**src/rtl/stage_wb_if.sv**
```systemverilog
// MEM-to-WB handshake and register-file write bus for the write-back stage.
// master = upstream/memory side, slave = the write-back stage itself.
interface stage_wb_if #(
    parameter int DATA_W = 32,
    parameter int ADDR_W = 5,
    parameter int OFF_W  = $clog2(DATA_W / 8)
);
    logic              in_valid_i;
    logic              in_ready_o;
    logic [ADDR_W-1:0] rd_waddr_i;
    logic              rd_wena_i;
    logic [1:0]        wb_sel_i;
    logic [DATA_W-1:0] alu_result_i;
    logic [DATA_W-1:0] link_addr_i;
    logic [DATA_W-1:0] aux_data_i;
    logic [1:0]        mem_size_i;
    logic              mem_unsigned_i;
    logic [OFF_W-1:0]  mem_offset_i;
    logic              dmem_rvalid_i;
    logic [DATA_W-1:0] dmem_rdata_i;
    logic              flush_i;
    logic [ADDR_W-1:0] rd_waddr_o;
    logic              rd_wena_o;
    logic [DATA_W-1:0] rd_wdata_o;
    logic              stall_req_o;

    modport master (
        output in_valid_i, rd_waddr_i, rd_wena_i, wb_sel_i, alu_result_i,
               link_addr_i, aux_data_i, mem_size_i, mem_unsigned_i,
               mem_offset_i, dmem_rvalid_i, dmem_rdata_i, flush_i,
        input  in_ready_o, rd_waddr_o, rd_wena_o, rd_wdata_o, stall_req_o
    );

    modport slave (
        input  in_valid_i, rd_waddr_i, rd_wena_i, wb_sel_i, alu_result_i,
               link_addr_i, aux_data_i, mem_size_i, mem_unsigned_i,
               mem_offset_i, dmem_rvalid_i, dmem_rdata_i, flush_i,
        output in_ready_o, rd_waddr_o, rd_wena_o, rd_wdata_o, stall_req_o
    );
endinterface

```
**src/rtl/stage_wb_pipe.sv**
```systemverilog
// Write-back stage: selects the result source, aligns/extends loads, waits on
// slow memory responses and commits one instruction per cycle to the register file.
module stage_wb_pipe #(
    parameter int DATA_W = 32,
    parameter int ADDR_W = 5,
    parameter int CNT_W  = 32,
    parameter int OFF_W  = $clog2(DATA_W / 8)
) (
    input  logic             clk,
    input  logic             rst,
    stage_wb_if.slave        bus,
    output logic             retire_o,
    output logic [CNT_W-1:0] retire_cnt_o
);
    typedef enum logic {ST_IDLE, ST_WAIT} state_t;

    localparam logic [1:0] SEL_MEM  = 2'b00;
    localparam logic [1:0] SEL_ALU  = 2'b01;
    localparam logic [1:0] SEL_LINK = 2'b10;

    localparam logic [OFF_W-1:0] HALF_MASK = ~OFF_W'(1);
    localparam logic [OFF_W-1:0] WORD_MASK = (DATA_W == 64) ? OFF_W'(4) : '0;

    state_t            state;
    logic [ADDR_W-1:0] cap_waddr;
    logic              cap_wena;
    logic [1:0]        cap_size;
    logic              cap_unsigned;
    logic [OFF_W-1:0]  cap_offset;

    logic              idle, accept, commit, go_wait;
    logic [ADDR_W-1:0] cur_waddr;
    logic              cur_wena;
    logic [1:0]        cur_sel;
    logic [1:0]        cur_size;
    logic              cur_unsigned;
    logic [OFF_W-1:0]  cur_offset;
    logic [OFF_W-1:0]  lane_off;
    logic [DATA_W-1:0] lane, keep_mask, load_data, wb_data;
    logic              sign_bit;

    // In IDLE the instruction is taken straight from the inputs; in WAIT from the capture.
    // NOTE: every always_comb output gets a default first so no path can infer a latch.
    always_comb begin
        idle         = (state == ST_IDLE);
        accept       = idle && bus.in_valid_i && !bus.flush_i;
        go_wait      = accept && (bus.wb_sel_i == SEL_MEM) && !bus.dmem_rvalid_i;
        cur_waddr    = idle ? bus.rd_waddr_i     : cap_waddr;
        cur_wena     = idle ? bus.rd_wena_i      : cap_wena;
        cur_sel      = idle ? bus.wb_sel_i       : SEL_MEM;
        cur_size     = idle ? bus.mem_size_i     : cap_size;
        cur_unsigned = idle ? bus.mem_unsigned_i : cap_unsigned;
        cur_offset   = idle ? bus.mem_offset_i   : cap_offset;
        commit       = idle ? (accept && (bus.wb_sel_i != SEL_MEM || bus.dmem_rvalid_i))
                            : (bus.dmem_rvalid_i && !bus.flush_i);
    end

    // Little-endian lane extraction; a 32-bit "double" collapses to a word.
    always_comb begin
        lane_off = '0;
        case (cur_size)
            2'b00:   lane_off = cur_offset;
            2'b01:   lane_off = cur_offset & HALF_MASK;
            2'b10:   lane_off = cur_offset & WORD_MASK;
            default: lane_off = '0;
        endcase
        lane = bus.dmem_rdata_i >> {lane_off, 3'b000};

        keep_mask = '1;
        sign_bit  = 1'b0;
        case (cur_size)
            2'b00: begin keep_mask = DATA_W'(8'hFF);   sign_bit = lane[7];  end
            2'b01: begin keep_mask = DATA_W'(16'hFFFF); sign_bit = lane[15]; end
            2'b10: if (DATA_W == 64) begin
                keep_mask = DATA_W'(32'hFFFF_FFFF);
                sign_bit  = lane[31];
            end
            default: ;
        endcase
        load_data = (lane & keep_mask) | ((!cur_unsigned && sign_bit) ? ~keep_mask : '0);

        case (cur_sel)
            SEL_MEM:  wb_data = load_data;
            SEL_ALU:  wb_data = bus.alu_result_i;
            SEL_LINK: wb_data = bus.link_addr_i;
            default:  wb_data = bus.aux_data_i;
        endcase
    end

    assign bus.in_ready_o  = idle && !rst;
    assign bus.stall_req_o = (state == ST_WAIT);

    // NOTE: all state here uses non-blocking assignment so every flop samples pre-edge values.
    always_ff @(posedge clk or posedge rst) begin
        if (rst) begin
            state          <= ST_IDLE;
            cap_waddr      <= '0;
            cap_wena       <= 1'b0;
            cap_size       <= '0;
            cap_unsigned   <= 1'b0;
            cap_offset     <= '0;
            bus.rd_waddr_o <= '0;
            bus.rd_wena_o  <= 1'b0;
            bus.rd_wdata_o <= '0;
            retire_o       <= 1'b0;
            retire_cnt_o   <= '0;
        end else begin
            bus.rd_wena_o <= 1'b0;
            retire_o      <= 1'b0;
            if (commit) begin
                bus.rd_waddr_o <= cur_waddr;
                bus.rd_wdata_o <= wb_data;
                bus.rd_wena_o  <= cur_wena && (cur_waddr != '0);
                retire_o       <= 1'b1;
                retire_cnt_o   <= retire_cnt_o + CNT_W'(1);
            end
            case (state)
                ST_IDLE: if (go_wait) begin
                    state        <= ST_WAIT;
                    cap_waddr    <= bus.rd_waddr_i;
                    cap_wena     <= bus.rd_wena_i;
                    cap_size     <= bus.mem_size_i;
                    cap_unsigned <= bus.mem_unsigned_i;
                    cap_offset   <= bus.mem_offset_i;
                end
                ST_WAIT: if (bus.flush_i || bus.dmem_rvalid_i) state <= ST_IDLE;
                default: state <= ST_IDLE;
            endcase
        end
    end
endmodule

```
**src/flat_wrapper.sv**
```systemverilog
// flat-port wrapper written by rule: the top's interface ports become plain ports
module stage_wb_pipe_flat 
#(
    parameter int DATA_W = 32,
    parameter int ADDR_W = 5,
    parameter int CNT_W  = 32,
    parameter int OFF_W  = $clog2(DATA_W / 8)
)
  (clk, rst, retire_o, retire_cnt_o, bus_in_valid_i, bus_rd_waddr_i, bus_rd_wena_i, bus_wb_sel_i, bus_alu_result_i, bus_link_addr_i, bus_aux_data_i, bus_mem_size_i, bus_mem_unsigned_i, bus_mem_offset_i, bus_dmem_rvalid_i, bus_dmem_rdata_i, bus_flush_i, bus_in_ready_o, bus_rd_waddr_o, bus_rd_wena_o, bus_rd_wdata_o, bus_stall_req_o);
  stage_wb_if #(.DATA_W(DATA_W), .ADDR_W(ADDR_W), .OFF_W(OFF_W)) bus_i ();
  input  logic clk;
  input  logic rst;
  output logic retire_o;
  output logic [CNT_W-1:0] retire_cnt_o;
  input wire logic [$bits(bus_i.in_valid_i)-1:0] bus_in_valid_i;
  input wire logic [$bits(bus_i.rd_waddr_i)-1:0] bus_rd_waddr_i;
  input wire logic [$bits(bus_i.rd_wena_i)-1:0] bus_rd_wena_i;
  input wire logic [$bits(bus_i.wb_sel_i)-1:0] bus_wb_sel_i;
  input wire logic [$bits(bus_i.alu_result_i)-1:0] bus_alu_result_i;
  input wire logic [$bits(bus_i.link_addr_i)-1:0] bus_link_addr_i;
  input wire logic [$bits(bus_i.aux_data_i)-1:0] bus_aux_data_i;
  input wire logic [$bits(bus_i.mem_size_i)-1:0] bus_mem_size_i;
  input wire logic [$bits(bus_i.mem_unsigned_i)-1:0] bus_mem_unsigned_i;
  input wire logic [$bits(bus_i.mem_offset_i)-1:0] bus_mem_offset_i;
  input wire logic [$bits(bus_i.dmem_rvalid_i)-1:0] bus_dmem_rvalid_i;
  input wire logic [$bits(bus_i.dmem_rdata_i)-1:0] bus_dmem_rdata_i;
  input wire logic [$bits(bus_i.flush_i)-1:0] bus_flush_i;
  output wire logic [$bits(bus_i.in_ready_o)-1:0] bus_in_ready_o;
  output wire logic [$bits(bus_i.rd_waddr_o)-1:0] bus_rd_waddr_o;
  output wire logic [$bits(bus_i.rd_wena_o)-1:0] bus_rd_wena_o;
  output wire logic [$bits(bus_i.rd_wdata_o)-1:0] bus_rd_wdata_o;
  output wire logic [$bits(bus_i.stall_req_o)-1:0] bus_stall_req_o;
  assign bus_i.in_valid_i = bus_in_valid_i;
  assign bus_i.rd_waddr_i = bus_rd_waddr_i;
  assign bus_i.rd_wena_i = bus_rd_wena_i;
  assign bus_i.wb_sel_i = bus_wb_sel_i;
  assign bus_i.alu_result_i = bus_alu_result_i;
  assign bus_i.link_addr_i = bus_link_addr_i;
  assign bus_i.aux_data_i = bus_aux_data_i;
  assign bus_i.mem_size_i = bus_mem_size_i;
  assign bus_i.mem_unsigned_i = bus_mem_unsigned_i;
  assign bus_i.mem_offset_i = bus_mem_offset_i;
  assign bus_i.dmem_rvalid_i = bus_dmem_rvalid_i;
  assign bus_i.dmem_rdata_i = bus_dmem_rdata_i;
  assign bus_i.flush_i = bus_flush_i;
  assign bus_in_ready_o = bus_i.in_ready_o;
  assign bus_rd_waddr_o = bus_i.rd_waddr_o;
  assign bus_rd_wena_o = bus_i.rd_wena_o;
  assign bus_rd_wdata_o = bus_i.rd_wdata_o;
  assign bus_stall_req_o = bus_i.stall_req_o;
  stage_wb_pipe #(.DATA_W(DATA_W), .ADDR_W(ADDR_W), .CNT_W(CNT_W), .OFF_W(OFF_W)) u_core (.clk(clk), .rst(rst), .bus(bus_i), .retire_o(retire_o), .retire_cnt_o(retire_cnt_o));
endmodule
```
**config.mk**
```make
export PLATFORM = asap7
export DESIGN_NAME = stage_wb_pipe_flat
export DESIGN_NICKNAME = d
export VERILOG_FILES = /design/src/rtl/stage_wb_if.sv /design/src/rtl/stage_wb_pipe.sv /design/src/flat_wrapper.sv
export SDC_FILE = /design/constraint.sdc
export NUM_CORES = 1
export LEC_CHECK = 0
export ABC_AREA = 1
export BUFFER_PORTS_ARGS = -buffer_cell BUFx2_ASAP7_75t_R
export CAP_MARGIN = 25
export CORE_ASPECT_RATIO = 0.8
export CORE_MARGIN = 1
export CORE_UTILIZATION = 57
export CORNER = BC
export DETAILED_ROUTE_END_ITERATION = 6
export PLACE_DENSITY = 0.88
export SYNTH_ARGS = -nofsm -noshare
export SYNTH_HDL_FRONTEND = slang
export SYNTH_SLANG_ARGS = --single-unit
```
**constraint.sdc**
```tcl
# times in ps, capacitances in fF
create_clock -name clk -period 516 [get_ports clk]
set_clock_uncertainty 5 [all_clocks]
set_input_delay 51.6 -clock clk [delete_from_list [all_inputs] [get_ports clk]]
set_output_delay 51.6 -clock clk [all_outputs]
set_load 10 [all_outputs]
```
**asap7_excerpts/config.mk**
```make
# Excerpt of asap7/config.mk
# The design's config.mk overrides what is set with ?=.
export DONT_USE_CELLS          = *x1p*_ASAP7* *xp*_ASAP7*
export DONT_USE_CELLS          += SDF* ICG*
export IO_PLACER_H             ?= M4
export IO_PLACER_V             ?= M5
export MIN_ROUTING_LAYER       ?= M2
export MIN_CLK_ROUTING_LAYER   ?= M4
export MAX_ROUTING_LAYER       ?= M7
```
**asap7_excerpts/tech.lef**
```lef
# Excerpt of asap7/lef/asap7_tech_1x_201209.lef
LAYER M2
  TYPE ROUTING ;
  DIRECTION HORIZONTAL ;
  WIDTH 0.018 ;
  PITCH 0.045 0.036 ;
END M2
LAYER M3
  TYPE ROUTING ;
  DIRECTION VERTICAL ;
  PITCH 0.036 ;
  WIDTH 0.018 ;
END M3
LAYER M4
  TYPE ROUTING ;
  DIRECTION HORIZONTAL ;
  PITCH 0.048 ;
  WIDTH 0.024 ;
END M4
LAYER M5
  TYPE ROUTING ;
  DIRECTION VERTICAL ;
  PITCH 0.048 ;
  WIDTH 0.024 ;
END M5
LAYER M6
  TYPE ROUTING ;
  DIRECTION HORIZONTAL ;
  PITCH 0.064 ;
  WIDTH 0.032 ;
END M6
LAYER M7
  TYPE ROUTING ;
  DIRECTION VERTICAL ;
  PITCH 0.064 ;
  WIDTH 0.032 ;
  TYPE ROUTING ;
  DIRECTION VERTICAL ;
END M7
# Excerpt of asap7/lef/asap7sc7p5t_28_R_1x_220121a.lef
SITE asap7sc7p5t
  CLASS CORE ;
  SIZE 0.054 BY 0.270 ;
END asap7sc7p5t
```
**asap7_excerpts/setRC.tcl**
```tcl
# Excerpt of asap7/setRC.tcl
# kohm/um and fF/um, for estimates until the routed wires are extracted.
set_layer_rc -layer M2 -resistance 4.62311E-02 -capacitance 1.84542E-01
set_layer_rc -layer M3 -resistance 3.63251E-02 -capacitance 1.53955E-01
set_layer_rc -layer M4 -resistance 2.03083E-02 -capacitance 1.89434E-01
set_layer_rc -layer M5 -resistance 1.93005E-02 -capacitance 1.71593E-01
set_layer_rc -layer M6 -resistance 1.18619E-02 -capacitance 1.76146E-01
set_layer_rc -layer M7 -resistance 1.25311E-02 -capacitance 1.47030E-01
set_wire_rc -signal -resistance 3.23151E-02 -capacitance 1.73323E-01
set_wire_rc -clock -resistance 5.13971E-02 -capacitance 1.44549E-01
```
**asap7_excerpts/cells.lib**
```liberty
/* An excerpt, not the whole library; the values are those that the flow read. It holds, for a
   selection of cell families, the type with the most instances after synthesis of run 1. It also
   covers part of the worst setup path after layout of run 1. Delay tables are given for some arcs
   of that path. The other tables are samples, cut to their first index points. Units and nominal
   conditions, the same in each file, are given once. Other cells, attributes and tables are
   omitted. */
/* asap7/lib/NLDM/asap7sc7p5t_AO_RVT_FF_nldm_211120.lib.gz */
library (asap7sc7p5t_AO_RVT_FF_nldm_211120) {
  delay_model : table_lookup;
  capacitive_load_unit (1,ff);
  leakage_power_unit : "1pW";
  time_unit : "1ps";
  voltage_unit : "1V";
  nom_temperature : 0;
  nom_voltage : 0.77;
  operating_conditions (PVT_0P77V_0C) {
    process : 1;
    temperature : 0;
    voltage : 0.77;
  }
  lu_table_template (delay_template_7x7_x1) {
    variable_1 : input_net_transition;
    variable_2 : total_output_net_capacitance;
  }
  cell (AO21x1_ASAP7_75t_R) {
    area : 0.08748;
    pin (Y) {
      direction : output;
      function : "(A1 * A2) + (B)";
      timing () {
        related_pin : "A2";
        timing_sense : positive_unate;
        timing_type : combinational;
        cell_fall (delay_template_7x7_x1) {
          index_1 ("5, 10, 20, 40, 80, 160, 320");
          index_2 ("0.72, 1.44, 2.88, 5.76, 11.52, 23.04, 46.08");
          values ( \
            "13.5205, 15.6911, 19.4653, 26.3651, 39.7711, 66.3741, 119.53", \
            "14.8948, 17.0571, 20.8193, 27.7271, 41.1169, 67.7302, 120.902", \
            "17.4909, 19.6835, 23.4778, 30.3877, 43.7983, 70.4115, 123.585", \
            "21.1703, 23.4258, 27.2584, 34.3194, 47.8001, 74.4034, 127.569", \
            "26.5069, 28.8672, 32.8303, 39.9146, 53.4545, 80.2446, 133.423", \
            "34.1768, 36.7735, 40.9373, 48.097, 61.5962, 88.3598, 141.811", \
            "45.7735, 48.6897, 53.2838, 60.7222, 74.4077, 100.927, 154.238" \
          );
        }
      }
    }
    pin (A1) {
      direction : input;
      capacitance : 0.620008;
    }
    pin (A2) {
      direction : input;
      capacitance : 0.634173;
    }
    pin (B) {
      direction : input;
      capacitance : 0.634463;
    }
  }
}
/* asap7/lib/NLDM/asap7sc7p5t_INVBUF_RVT_FF_nldm_220122.lib.gz */
library (asap7sc7p5t_INVBUF_RVT_FF_nldm_211120) {
  cell (INVx1_ASAP7_75t_R) {
    area : 0.04374;
    leakage_power () {
      value : 32.6162;
    }
    pin (Y) {
      direction : output;
      function : "!A";
    }
    pin (A) {
      direction : input;
      capacitance : 0.683716;
    }
  }
}
/* asap7/lib/NLDM/asap7sc7p5t_SIMPLE_RVT_FF_nldm_211120.lib.gz */
library (asap7sc7p5t_SIMPLE_RVT_FF_nldm_250407) {
  lu_table_template (delay_template_7x7) {
    variable_1 : input_net_transition;
    variable_2 : total_output_net_capacitance;
  }
  cell (AND2x2_ASAP7_75t_R) {
    area : 0.08748;
    pin (Y) {
      direction : output;
      function : "(A * B)";
      timing () {
        related_pin : "A";
        timing_sense : positive_unate;
        timing_type : combinational;
        cell_fall (delay_template_7x7) {
          index_1 ("5, 10, 20, 40, 80, 160, 320");
          index_2 ("1.44, 2.88, 5.76, 11.52, 23.04, 46.08, 92.16");
          values ( \
            "14.7889, 17.0451, 20.8803, 27.86, 41.3652, 68.1907, 121.715", \
            "16.4898, 18.7461, 22.5859, 29.5735, 43.0813, 69.8785, 123.438", \
            "19.8157, 22.0731, 25.917, 32.9184, 46.4411, 73.2667, 126.787", \
            "25.0816, 27.4386, 31.3662, 38.4146, 51.9648, 78.7589, 132.277", \
            "32.54, 35.0937, 39.1746, 46.3279, 59.9448, 86.7175, 140.217", \
            "43.3031, 46.1448, 50.5439, 57.8752, 71.442, 98.2539, 151.8", \
            "59.4116, 62.6412, 67.507, 75.2738, 89.032, 115.719, 169.205" \
          );
        }
      }
    }
    pin (A) {
      direction : input;
      capacitance : 0.565527;
    }
    pin (B) {
      direction : input;
      capacitance : 0.577011;
    }
  }
  cell (NAND2x1_ASAP7_75t_R) {
    area : 0.08748;
    cell_leakage_power : 73.0228;
    leakage_power () {
      value : 73.0228;
    }
    pin (Y) {
      direction : output;
      function : "(!A) + (!B)";
    }
    pin (A) {
      direction : input;
      capacitance : 1.07898;
    }
    pin (B) {
      direction : input;
      capacitance : 1.08055;
    }
  }
}
/* asap7/lib/NLDM/asap7sc7p5t_SEQ_RVT_FF_nldm_220123.lib */
library (asap7sc7p5t_SEQ_RVT_FF_nldm_220123) {
  lu_table_template (delay_template_7x7) {
    variable_1 : input_net_transition;
    variable_2 : total_output_net_capacitance;
  }
  power_lut_template (passive_power_template_7x1) {
    variable_1 : input_transition_time;
  }
  cell (DFFASRHQNx1_ASAP7_75t_R) {
    area : 0.37908;
    leakage_power () {
      value : 190.671;
    }
    pin (QN) {
      direction : output;
      function : "IQN";
      timing () {
        related_pin : "CLK";
        timing_sense : non_unate;
        timing_type : rising_edge;
        cell_rise (delay_template_7x7) {
          index_1 ("5, 10, 20, 40, 80, 160, 320");
          index_2 ("0.72, 1.44, 2.88, 5.76, 11.52, 23.04, 46.08");
          values ( \
            "36.9439, 40.4758, 46.3054, 55.9834, 72.4464, 103.23, 163.707", \
            "38.459, 42.001, 47.8334, 57.5094, 74.0094, 104.727, 165.441", \
            "41.1668, 44.7092, 50.5411, 60.2201, 76.7139, 107.432, 168.159", \
            "45.1073, 48.6359, 54.4694, 64.1477, 80.6348, 111.372, 172.001", \
            "50.24, 53.786, 59.6159, 69.2883, 85.7843, 116.456, 177.253", \
            "56.9003, 60.432, 66.263, 75.9417, 92.3965, 123.158, 183.723", \
            "64.9872, 68.507, 74.3301, 83.9773, 100.474, 131.281, 191.669" \
          );
        }
      }
    }
    pin (CLK) {
      direction : input;
      capacitance : 0.503152;
      internal_power () {
        when : "(!D * !RESETN * !SETN * !QN)";
        rise_power (passive_power_template_7x1) {
          index_1 ("5, 10");
          values ( \
            "0.3345, 0.32966" \
          );
        }
      }
    }
    pin (D) {
      direction : input;
      capacitance : 0.623429;
    }
    pin (RESETN) {
      direction : input;
      capacitance : 0.802909;
    }
    pin (SETN) {
      direction : input;
      capacitance : 1.16446;
    }
    ff (IQN,IQNN) {
      clear : "!SETN";
      clocked_on : "CLK";
      next_state : "!D";
      preset : "!RESETN";
    }
  }
}
```
**Word level (Yosys, flattened, before mapping)**

Index checks and enable logic that the tools add are counted.

- Shifts and indexed selects: 1
- Multiplexer cells: 17
- Equal/unequal tests: 3
- Reductions and logical operators: 21
- Add/sub/neg operators: 1
- Bitwise logic cells: 4

Operators by type and width:

| kind | number |
|---|---|
| one-hot mux 32 bit (3 select lines) | 1 |
| one-hot mux 32 bit (2 select lines) | 1 |
| adder 32 x 1 -> 32 bit (second input constant) | 1 |
| AND 32 bit | 1 |
| two-way mux 32 bit | 1 |
| inverter 32 bit | 1 |
| bitwise OR 32 bit | 1 |
| right shift 32 x 5 -> 32 bit | 1 |
| logical AND 1 bit | 9 |
| two-way mux 1 bit | 7 |
| zero test 2 bit | 3 |
| two-way mux 2 bit | 3 |
| two-way mux 5 bit | 1 |
| nonzero test 5 bit | 1 |
| == test 2 x 1 -> 1 bit (second input constant) | 2 |
| zero test 1 bit | 4 |
| one-hot mux 1 bit (2 select lines) | 2 |
| one-hot mux 2 bit (2 select lines) | 1 |
| == test 2 bit (second input constant) | 1 |
| logical OR 1 bit | 2 |
| AND reduction 2 bit | 1 |
| nonzero test 2 bit | 1 |
| inverter 1 bit | 1 |

- Bits of input ports: 146
- Register bits: 83

**Depth between registers and ports, before layout**

Gate-level depths: netlist of run 1.

- Depth in word-level cells: 9
- Gate-level depth with buffers: 13
- Mapped depth without buffers: 11

**Worst setup path before layout of run 1**

Ideal clock, no wire load.

- Path type: register to output
- Start: reg u_core.state (netlist: u_core.bus.stall_req_o)
- End: out bus_in_ready_o
- Required time: 459.4 ps
- Setup slack: 252.9 ps
- Buffers on the path: 4
- Arrival time: 206.5 ps
- Cell stages (with the launch flop): 7
- Cell sequence: DFFASRHQNx1 -> BUFx6f -> BUFx12f -> BUFx2 -> BUFx2 -> INVx1 -> NOR2x1

- Longest elaborated chain between the ends: 2

Ends and longest elaborated chain:

| item | line | RTL |
|---|---|---|
| start: declaration | stage_wb_pipe.sv:24 | `state_t state;` |
| start signal: assignment | stage_wb_pipe.sv:96 | `state <= ST_IDLE;` |
| start signal: assignment | stage_wb_pipe.sv:119 | `state <= ST_WAIT;` |
| start signal: assignment | stage_wb_pipe.sv:126 | `ST_WAIT: if (bus.flush_i \|\| bus.dmem_rvalid_i) state <= ST_IDLE;` |
| inverter 1 bit | stage_wb_pipe.sv:45 | `idle = (state == ST_IDLE);` |
| logical AND 1 bit | stage_wb_pipe.sv:90 | `assign bus.in_ready_o = idle && !rst;` |
| end: declaration | flat_wrapper.sv:28 | `output wire logic [$bits(bus_i.in_ready_o)-1:0] bus_in_ready_o;` |

Every way passes these cells.

**Worst setup path in the final report of run 1**

- Start: reg u_core.state (netlist: u_core.bus.stall_req_o)
- End: reg, netlist name u_core.bus.rd_wdata_o[4]

- Longest elaborated chain between the ends: 9
- Elaborated cells on any way between the ends: 23
- Those cells by class: 3 x eq/ne; 1 x shift; 9 x mux; 3 x bitwise; 7 x reduce/logical

Ends and longest elaborated chain:

| item | line | RTL |
|---|---|---|
| two-way mux 2 bit | stage_wb_pipe.sv:51 | `cur_size = idle ? bus.mem_size_i : cap_size;` |
| == test 2 x 1 -> 1 bit or zero test 2 bit (tied branches) | stage_wb_pipe.sv:61, stage_wb_pipe.sv:71 |  |
| one-hot mux 2 bit (2 select lines) | stage_wb_pipe.sv:61 | `case (cur_size)` |
| right shift 32 x 5 -> 32 bit | stage_wb_pipe.sv:67 | `lane = bus.dmem_rdata_i >> {lane_off, 3'b000};` |
| one-hot mux 1 bit (2 select lines) | stage_wb_pipe.sv:71 | `case (cur_size)` |
| logical AND 1 bit | stage_wb_pipe.sv:80 | `load_data = (lane & keep_mask) \| ((!cur_unsigned && sign_bit) ? ~keep_mask : '0);` |
| two-way mux 32 bit | stage_wb_pipe.sv:80 |  |
| bitwise OR 32 bit | stage_wb_pipe.sv:80 |  |
| one-hot mux 32 bit (3 select lines) | stage_wb_pipe.sv:82 | `case (cur_sel)` |

Parallel ways exist; a longest one is shown, timed or not.
A chain may end at the register's enable or synchronous reset.

**The excerpt's cells in the synthesized netlist of run 1**

Instances and area:

| library cell | number | area (µm²) |
|---|---|---|
| NAND2x1 | 96 | 8.398 |
| INVx1 | 89 | 3.893 |
| DFFASRHQNx1 | 83 | 31.464 |
| AO21x1 | 47 | 4.112 |
| AND2x2 | 32 | 2.799 |
| other types (29) | 340 | 37.325 |
| all cells | 687 | 87.990 |

**Worst setup path after layout of run 1, arc by arc**

With extracted wires. A load is pins plus wire; the timer also models wire resistance, so a delay can differ from the table's value at that load.

- Path type: register to register
- Launch clock arrival: 48.0 ps

Arcs:

| library cell | arc | edges | input wire delay (ps) | input transition (ps) | fanout | load (fF) | arc delay (ps) | output arrival (ps) |
|---|---|---|---|---|---|---|---|---|
| DFFASRHQNx1 | CLK->QN | rise->rise | 0.0 | 18.0 | 16 | 16.63 | 89.2 | 137.2 |
| NOR2x1 | A->Y | rise->fall | 1.6 | 110.2 | 2 | 1.51 | 24.8 | 163.6 |
| AO21x1 | A2->Y | fall->fall | 0.0 | 28.8 | 1 | 0.81 | 19.4 | 183.0 |
| BUFx3 | A->Y | fall->fall | 0.1 | 8.0 | 33 | 25.99 | 27.6 | 210.6 |
| AND2x2 | A->Y | fall->fall | 1.1 | 52.3 | 30 | 34.28 | 62.2 | 273.9 |
| INVx1 | A->Y | fall->rise | 6.6 | 99.6 | 21 | 26.34 | 102.9 | 383.4 |
| AOI211x1 | C->Y | rise->fall | 6.9 | 176.3 | 1 | 1.44 | 25.5 | 415.8 |
| AOI22x1 | A2->Y | fall->rise | 0.1 | 36.2 | 1 | 0.73 | 15.2 | 431.1 |

- Arrival time: 431.1 ps
- Required time: 546.3 ps
- Setup slack: 115.2 ps

==> results of run 1 <==
layout by cell type (no fill, tap or decap), types with 32 or more instances in the layout:
cell	netlist	layout
DFFASRHQNx1	83	83
OAI21x1	41	41
NAND2x1	96	96
BUFx2	33	220
AND3x1	37	37
AND2x2	32	32
NOR2x1	78	78
TIEHIx1	1	83
INVx1	89	88
AO21x1	47	47
AOI21x1	36	36
layout make-up:
| type | count | area share |
|---|---|---|
| Tap cell | 80 | 0.0214 |
| Clock buffer | 12 | 0.0114 |
| Multi-Input combinational cell | 474 | 0.453 |
| Timing Repair Buffer | 227 | 0.154 |
| Clock inverter | 2 | 0.00147 |
| Tie cell | 83 | 0.0334 |
| Sequential cell | 83 | 0.289 |
| Inverter | 90 | 0.0366 |
flip-flops by register name, indices dropped and copies added, names as in the netlist:
name                    cells
u_core.bus.rd_wdata_o      32
u_core.retire_cnt_o        32
u_core.bus.rd_waddr_o       5
u_core.cap_waddr            5
u_core.cap_offset           2
u_core.cap_size             2
u_core.bus.rd_wena_o        1
u_core.bus.stall_req_o      1
u_core.cap_unsigned         1
u_core.cap_wena             1
u_core.retire_o             1
critical path, cell delays in order (launching register included):
cell,delay (ps)
DFFASRHQNx1,89
NOR2x1,25
AO21x1,19
BUFx3,28
AND2x2,62
INVx1,103
AOI211x1,25
AOI22x1,15
cells by family after synthesis:
family,count (synthesis)
AOI/OAI and AO/OA,160
other,1
buffers and inverters,129
xor gates and xnor gates,25
DFF,83
and+or+nand+nor,289
routing by layer:
| layer | up-vias | share of wire | track usage |
|---|---|---|---|
| M1 | 2750 | - | - |
| M2 | 3776 | 0.33 | 0.307 |
| M3 | 665 | 0.43 | 0.223 |
| M4 | 150 | 0.16 | 0.0498 |
| M5 | 0 | 0.079 | 0.0676 |
| M6 | 0 | 0 | 0 |
| M7 | - | 0 | 0 |
power by group through the flow:
stage	clock network, mW	logic [mW]	registers [mW]
2_1_floorplan	0	0.338	0.302
3_3_place_gp	0	0.427	0.303
3_5_place_dp	0	0.431	0.304
4_1_cts	0.140	0.432	0.299
5_1_grt	0.147	0.446	0.301
6_report	0.139	0.431	0.299
final timing paths:
kind                                          startpoint                  endpoint  slack [ps]  cells past startpoint
worst max register to register    u_core.bus.stall_req_o  u_core.bus.rd_wdata_o[4]         115                      7
worst min-delay path                   bus_rd_waddr_i[0]       u_core.cap_waddr[0]          10                      2
worst max-delay path              u_core.bus.stall_req_o  u_core.bus.rd_wdata_o[4]         115                      7
max in group asynchronous                            rst   u_core.retire_cnt_o[21]         374                      3
worst min register to register  u_core.bus.rd_wdata_o[7]  u_core.bus.rd_wdata_o[7]          35                      1
min in group asynchronous                            rst  u_core.bus.rd_waddr_o[4]          37                      2
stage by stage:
stage / util / power, mW / worst slack [ps]
after floorplan: - / 0.640 / 253
after global placement: 0.718 / 0.730 / 126
after detailed placement: 0.719 / 0.735 / 120
after CTS: 0.729 / 0.870 / 119
after global routing: 0.729 / 0.894 / 104
final: 0.729 / 0.868 / 115
==> summary.json, run 1 <==
{
  "power_and_ir_drop": {
    "leakage_nw": 57.4,
    "power_frac_seq": 0.344,
    "p_int_mw": 0.468,
    "ir_worst_vdd_mv": 4.11,
    "netSwitchingFraction": 0.460,
    "power_density_nw_per_um2": 7980,
    "pwr-share-comb": 0.496,
    "power_switching_mw": 0.400,
    "clkPwrFrac": 0.160
  },
  "timing": {
    "unrepaired_setup_endpoints_after_global_routing": "no",
    "max_clock_freq_mhz": 2490,
    "timing.setup.tns_ps": 0,
    "timing.final.hold_violations": 0,
    "timing.final.setup_violations": 0,
    "worstMarginPinSlew_ps": 206,
    "worst_hold_margin_ps": 10.4,
    "final-max-slew-violation-count": 0,
    "timing.final.crit_period_ps": 401,
    "min_period_over_period": 0.777,
    "timing.max_slew.rel_slack": 0.355
  },
  "cells_and_area": {
    "fill_count": 867,
    "insertedDiodeCount": 0,
    "postLayoutCellArea_um2": 109,
    "post_route_cells_drive_above_1_share": 0.323,
    "area.sequential_um2": 31.5,
    "multi_input_area_um2": 49.3,
    "nets": 1114,
    "syn2layout_area_growth_pct": 23.7,
    "layout.cells.non_filler": 1051
  },
  "synthesis": {
    "yosys_warnings": 1,
    "ff_latch_count_synth": 83,
    "synth-compound-area-share": 0.207,
    "synthAdderAreaFrac": 0,
    "synthDominantCellAreaShare": 0.358,
    "most_instantiated_cells_after_synthesis": "96 x NAND2x1, 89 x INVx1, 83 x DFFASRHQNx1",
    "synthFlopType": "DFFASRHQNx1",
    "synth.avg_cell_area_um2": 0.128,
    "synth-simple-area-share": 0.307,
    "post_synth_xor_area_fraction": 0.0456,
    "synth_largest_area_cell": "DFFASRHQNx1",
    "main_combinational_cell_family_by_area_after_synthesis": "simple AND/OR/NAND/NOR gates",
    "yosysSeqAreaShare": 0.358,
    "synthMostInstantiatedCell": "NAND2x1",
    "synth_area_leaders": "DFFASRHQNx1 36%, NAND2x1 9.5%, NOR2x1 7.8%",
    "total_standard_cell_area_after_synthesis_um2": 88.0,
    "ys_types": 34,
    "synth_async_sr_flop_share": 1.00,
    "synthesized_netlist_cell_count": 687
  },
  "global_route": {
    "grt_max_degree": 50,
    "grt_use_total": 0.129,
    "grt_overflow": 0,
    "first_pass_grt_wire_length_mm": 3.47,
    "number_of_global_route_vias_before_repair": 6995
  },
  "floorplanning": {
    "num_rows": 40,
    "ioPinCount": 219,
    "floorplan.core_area_um2": 149,
    "die_outline_height_um": 13.1,
    "die-width_um": 15.9,
    "initial_standard_cell_utilization_of_the_core": 0.589,
    "fp.dieArea_um2": 208
  },
  "route": {
    "drt-vias-per-instance": 6.98,
    "routed_wire_length_per_instance_um": 2.07,
    "detail_route.wirelength_mm": 2.18,
    "num_vias": 7341,
    "drt_pass1_iterations": 4,
    "remaining_drc_errors": 0,
    "drt-m2-wl_um": 720,
    "detail-route-antenna-nets": 0,
    "detail_route.iter0.violations": 170,
    "m4RoutedLength_um": 356,
    "routed-wl-m3_um": 930
  },
  "clock_tree": {
    "clock_path_buffers": 2,
    "ctsHtreeMaxLevel": 3,
    "clockRootBuffer": "BUFx4",
    "worst_setup_hold_path_clk_slew_ps": 18,
    "post_cts.resized_instances": 0,
    "cts_tree": "done",
    "cts_hold_buf": 0,
    "clk_latency_ps": 48,
    "cts-buffers-inserted": 9,
    "post_cts.repair.setup_buffers": 0,
    "numClockSinks": 83
  },
  "place": {
    "dp_hpwl_mm": 1.74,
    "post_placement_cell_area_um2": 107,
    "gp_congestion": 0.588,
    "dp.cells": 1037,
    "port_buffers": 218
  },
  "setup_path": {
    "setup.worst_path.end_class": "register",
    "critical_path_class": "register to register",
    "worst-endpoint-required_ps": 546,
    "largest_fanout_on_the_critical_path": 33,
    "arrival_time_reported_for_the_critical_path_endpoint_ps": 431,
    "crit_path_start_kind": "register"
  },
  "status": {
    "outcome": "completed"
  },
  "min_path": {
    "hold_path.class": "input port to register"
  },
  "job": {
    "drv.max_cap_violation_count": 0
  }
}
Power figures use the tool's default switching activity.
==> inputs of run 2 (changes only) <==
--- a/config.mk
+++ b/config.mk
@@ -5,15 +5,15 @@
 export SDC_FILE = /design/constraint.sdc
 export NUM_CORES = 1
 export LEC_CHECK = 0
-export ABC_AREA = 1
+export ABC_AREA = 0
 export BUFFER_PORTS_ARGS = -buffer_cell BUFx2_ASAP7_75t_R
 export CAP_MARGIN = 25
 export CORE_ASPECT_RATIO = 0.8
 export CORE_MARGIN = 1
-export CORE_UTILIZATION = 57
+export CORE_UTILIZATION = 47
 export CORNER = BC
 export DETAILED_ROUTE_END_ITERATION = 6
-export PLACE_DENSITY = 0.88
+export PLACE_DENSITY = 0.79
 export SYNTH_ARGS = -nofsm -noshare
 export SYNTH_HDL_FRONTEND = slang
 export SYNTH_SLANG_ARGS = --single-unit
==> constraint.sdc (replaced) <==
# times in ps, capacitances in fF
create_clock -name clk -period 350 [get_ports clk]
set_clock_uncertainty 5 [all_clocks]
set_input_delay 35 -clock clk [delete_from_list [all_inputs] [get_ports clk]]
set_output_delay 35 -clock clk [all_outputs]
set_load 10 [all_outputs]
==> run 2 against run 1 <==
Effect of this change:
- power increased by 43%
- non-clock buffer count rose by 14
- combinational power up 36%
- largest cell class unchanged
==> summary.json, run 2 <==
{
  "setup_path": {
    "largest_fanout_on_the_critical_path": 16,
    "timing.critical_path.slowest_stage_cell": "DFFASRHQNx1",
    "critical_path_class": "register to register",
    "worst-endpoint-required_ps": 381,
    "cp_slowest_stage_delay_ps": 65,
    "most_frequent_cell_on_the_critical_path": "OA21x2",
    "setup.worst_path.end_class": "register",
    "crit_path_start_kind": "register",
    "worstPathCellList": "INVx1 > AND3x1 > OA21x2 > OA211x2 > OA21x2 > OA21x2",
    "critical_path.n_buffers_inverters": 1,
    "critical_path.top_delay_family": "compound AO/OA/AOI/OAI gates",
    "arrival_time_reported_for_the_critical_path_endpoint_ps": 335
  },
  "floorplanning": {
    "fp.dieArea_um2": 229,
    "ioPinCount": 219,
    "initial_standard_cell_utilization_of_the_core": 0.477,
    "floorplan.core_area_um2": 170,
    "die-width_um": 16.7,
    "num_rows": 43,
    "die_outline_height_um": 13.7
  },
  "synthesis": {
    "post_synth_xor_area_fraction": 0.0556,
    "synthesized_netlist_cell_count": 614,
    "synthFlopType": "DFFASRHQNx1",
    "most_instantiated_cells_after_synthesis": "85 x INVx1, 83 x DFFASRHQNx1, 72 x AO21x1",
    "yosys_warnings": 1,
    "ff_latch_count_synth": 83,
    "synth-compound-area-share": 0.294,
    "synth_largest_area_cell": "DFFASRHQNx1",
    "ys_types": 29,
    "synthAdderAreaFrac": 0,
    "main_combinational_cell_family_by_area_after_synthesis": "compound AO/OA/AOI/OAI gates",
    "synth.avg_cell_area_um2": 0.132,
    "synthDominantCellAreaShare": 0.388,
    "synth_async_sr_flop_share": 1.00,
    "synthMostInstantiatedCell": "INVx1",
    "total_standard_cell_area_after_synthesis_um2": 81.0,
    "synth-simple-area-share": 0.178,
    "synth_area_leaders": "DFFASRHQNx1 39%, AO21x1 7.8%, OA21x2 7.3%",
    "yosysSeqAreaShare": 0.388
  },
  "global_route": {
    "grt_max_degree": 48,
    "number_of_global_route_vias_before_repair": 6307,
    "first_pass_grt_wire_length_mm": 3.30,
    "grt_use_total": 0.113,
    "grt_overflow": 0
  },
  "cells_and_area": {
    "layout_common_cells": "231 x BUFx2, 84 x INVx1, 83 x DFFASRHQNx1, 83 x TIEHIx1, 72 x AO21x1",
    "post-route-util": 0.609,
    "reg.largest.list": "u_core.bus.rd_wdata_o (32), u_core.retire_cnt_o (32)",
    "syn2layout_area_growth_pct": 27.6,
    "post_route_cells_drive_above_1_share": 0.467,
    "fill_count": 1005,
    "multi_input_area_um2": 42.8,
    "nets": 1054,
    "insertedDiodeCount": 0,
    "area.sequential_um2": 31.5,
    "final_common_cell": "BUFx2",
    "postLayoutCellArea_um2": 103
  },
  "route": {
    "detail_route.iter0.violations": 176,
    "drt_pass1_iterations": 4,
    "m4RoutedLength_um": 380,
    "drt-vias-per-instance": 6.96,
    "routed_wire_length_per_instance_um": 2.16,
    "routed-wl-m3_um": 934,
    "num_vias": 6955,
    "detail-route-antenna-nets": 0,
    "drt-m2-wl_um": 773,
    "detail_route.wirelength_mm": 2.16,
    "remaining_drc_errors": 0
  },
  "job": {
    "drv.max_cap_violation_count": 0
  },
  "place": {
    "post_placement_cell_area_um2": 101,
    "dp_hpwl_mm": 1.70,
    "gp_congestion": 0.592,
    "port_buffers": 218,
    "pre_cts_slack_ps": 56.8
  },
  "clock_tree": {
    "numClockSinks": 83,
    "post_cts.repair.setup_buffers": 0,
    "clockRootBuffer": "BUFx4",
    "post_cts.resized_instances": 0,
    "cts-buffers-inserted": 9,
    "ctsHtreeMaxLevel": 3,
    "cts_tree": "done",
    "clk_latency_ps": 50,
    "clock_path_buffers": 2,
    "worst_setup_hold_path_clk_slew_ps": 21
  },
  "timing": {
    "max_clock_freq_mhz": 3290,
    "timing.setup.tns_ps": 0,
    "final-max-slew-violation-count": 0,
    "timing.final.hold_violations": 0,
    "unrepaired_setup_endpoints_after_global_routing": "no",
    "worstMarginPinSlew_ps": 155,
    "min_period_over_period": 0.868,
    "timing.final.setup_violations": 0,
    "timing.max_slew.rel_slack": 0.515,
    "timing.final.crit_period_ps": 304,
    "setup_ws_ps": 46.1
  },
  "status": {
    "outcome": "completed"
  },
  "min_path": {
    "hold_path.class": "input port to async pin"
  },
  "power_and_ir_drop": {
    "leakage_nw": 53.0,
    "ir_worst_vdd_mv": 4.60,
    "power_density_nw_per_um2": 12000
  }
}
==> run 2: cell types whose count changed after synthesis, sizes merged, moves of 28 or more <==
cell | previous run | this run
AO22 | 0 | 32
AOI21 | 36 | 0
NAND2 | 100 | 27
NOR2 | 81 | 5
OA21 | 5 | 58
OAI21 | 41 | 5
OR3 | 0 | 40
XNOR2 | 0 | 28
==> run 2: stage by stage <==
| step | hold slack (ps) | power (mW) | instances |
|---|---|---|---|
| finish | 3.51 | 1.24 | 999 |
| global route | 3.34 | 1.27 | 999 |
| CTS | 4.62 | 1.24 | 999 |
| detailed placement | 37.7 | 1.03 | 970 |
| global placement | 36.8 | 1.03 | 970 |
| floorplan | 34.1 | 0.899 | 696 |
==> run 2: cell families (layout without fill, tap and decap cells) <==
| kind of cell | count (synthesis) | in the layout |
|---|---|---|
| AO/OA/AOI/OAI | 216 | 216 |
| AND/OR/NAND/NOR | 161 | 161 |
| buffers and inverters | 125 | 342 |
| flip-flops | 83 | 83 |
| XOR/XNOR | 28 | 28 |
| other | 1 | 83 |
==> run 2: final timing paths <==
check	startpoint	end	slack, ps	cells past startpoint
max reg2reg	u_core.bus.stall_req_o	u_core.bus.rd_wdata_o[22]	46	6
min reg2reg	u_core.retire_cnt_o[31]	u_core.retire_cnt_o[31]	38	2
min	rst	u_core.bus.rd_wdata_o[24]	4	2
min in group clk	bus_rd_waddr_i[4]	u_core.cap_waddr[4]	5	3
max in group asynchronous	rst	u_core.retire_cnt_o[18]	229	3
max	u_core.bus.stall_req_o	u_core.bus.rd_wdata_o[22]	46	6
==> run 2: power breakdown <==
group | internal [mW] | switching (mW) | leakage (nW)
clock network | 0.0752 | 0.139 | 1.16
logic | 0.233 | 0.356 | 42.1
registers | 0.387 | 0.0486 | 9.76
==> run 2: metal layers <==
metal	up-vias	share of wire	global-route usage
M7	-	0	0
M6	0	0	0
M5	0	0.032	0.0318
M4	86	0.18	0.0666
M3	600	0.43	0.199
M2	3630	0.36	0.262
M1	2639	-	-
==> run 2: timing repair <==
action / CTS / global route
hold buffers: 13 / 0
endpoints found under the setup margin: 0 / 0
hold endpoints to repair: 12 / 0
==> run 2: final cells by class <==
| class | instances | share of cell area |
|---|---|---|
| Inverter | 85 | 0.0361 |
| Tie cell | 83 | 0.0351 |
| Tap cell | 86 | 0.0242 |
| Sequential cell | 83 | 0.304 |
| Multi-Input combinational cell | 405 | 0.414 |
| Clock buffer | 9 | 0.00888 |
| Clock inverter | 7 | 0.00606 |
| Timing Repair Buffer | 241 | 0.172 |
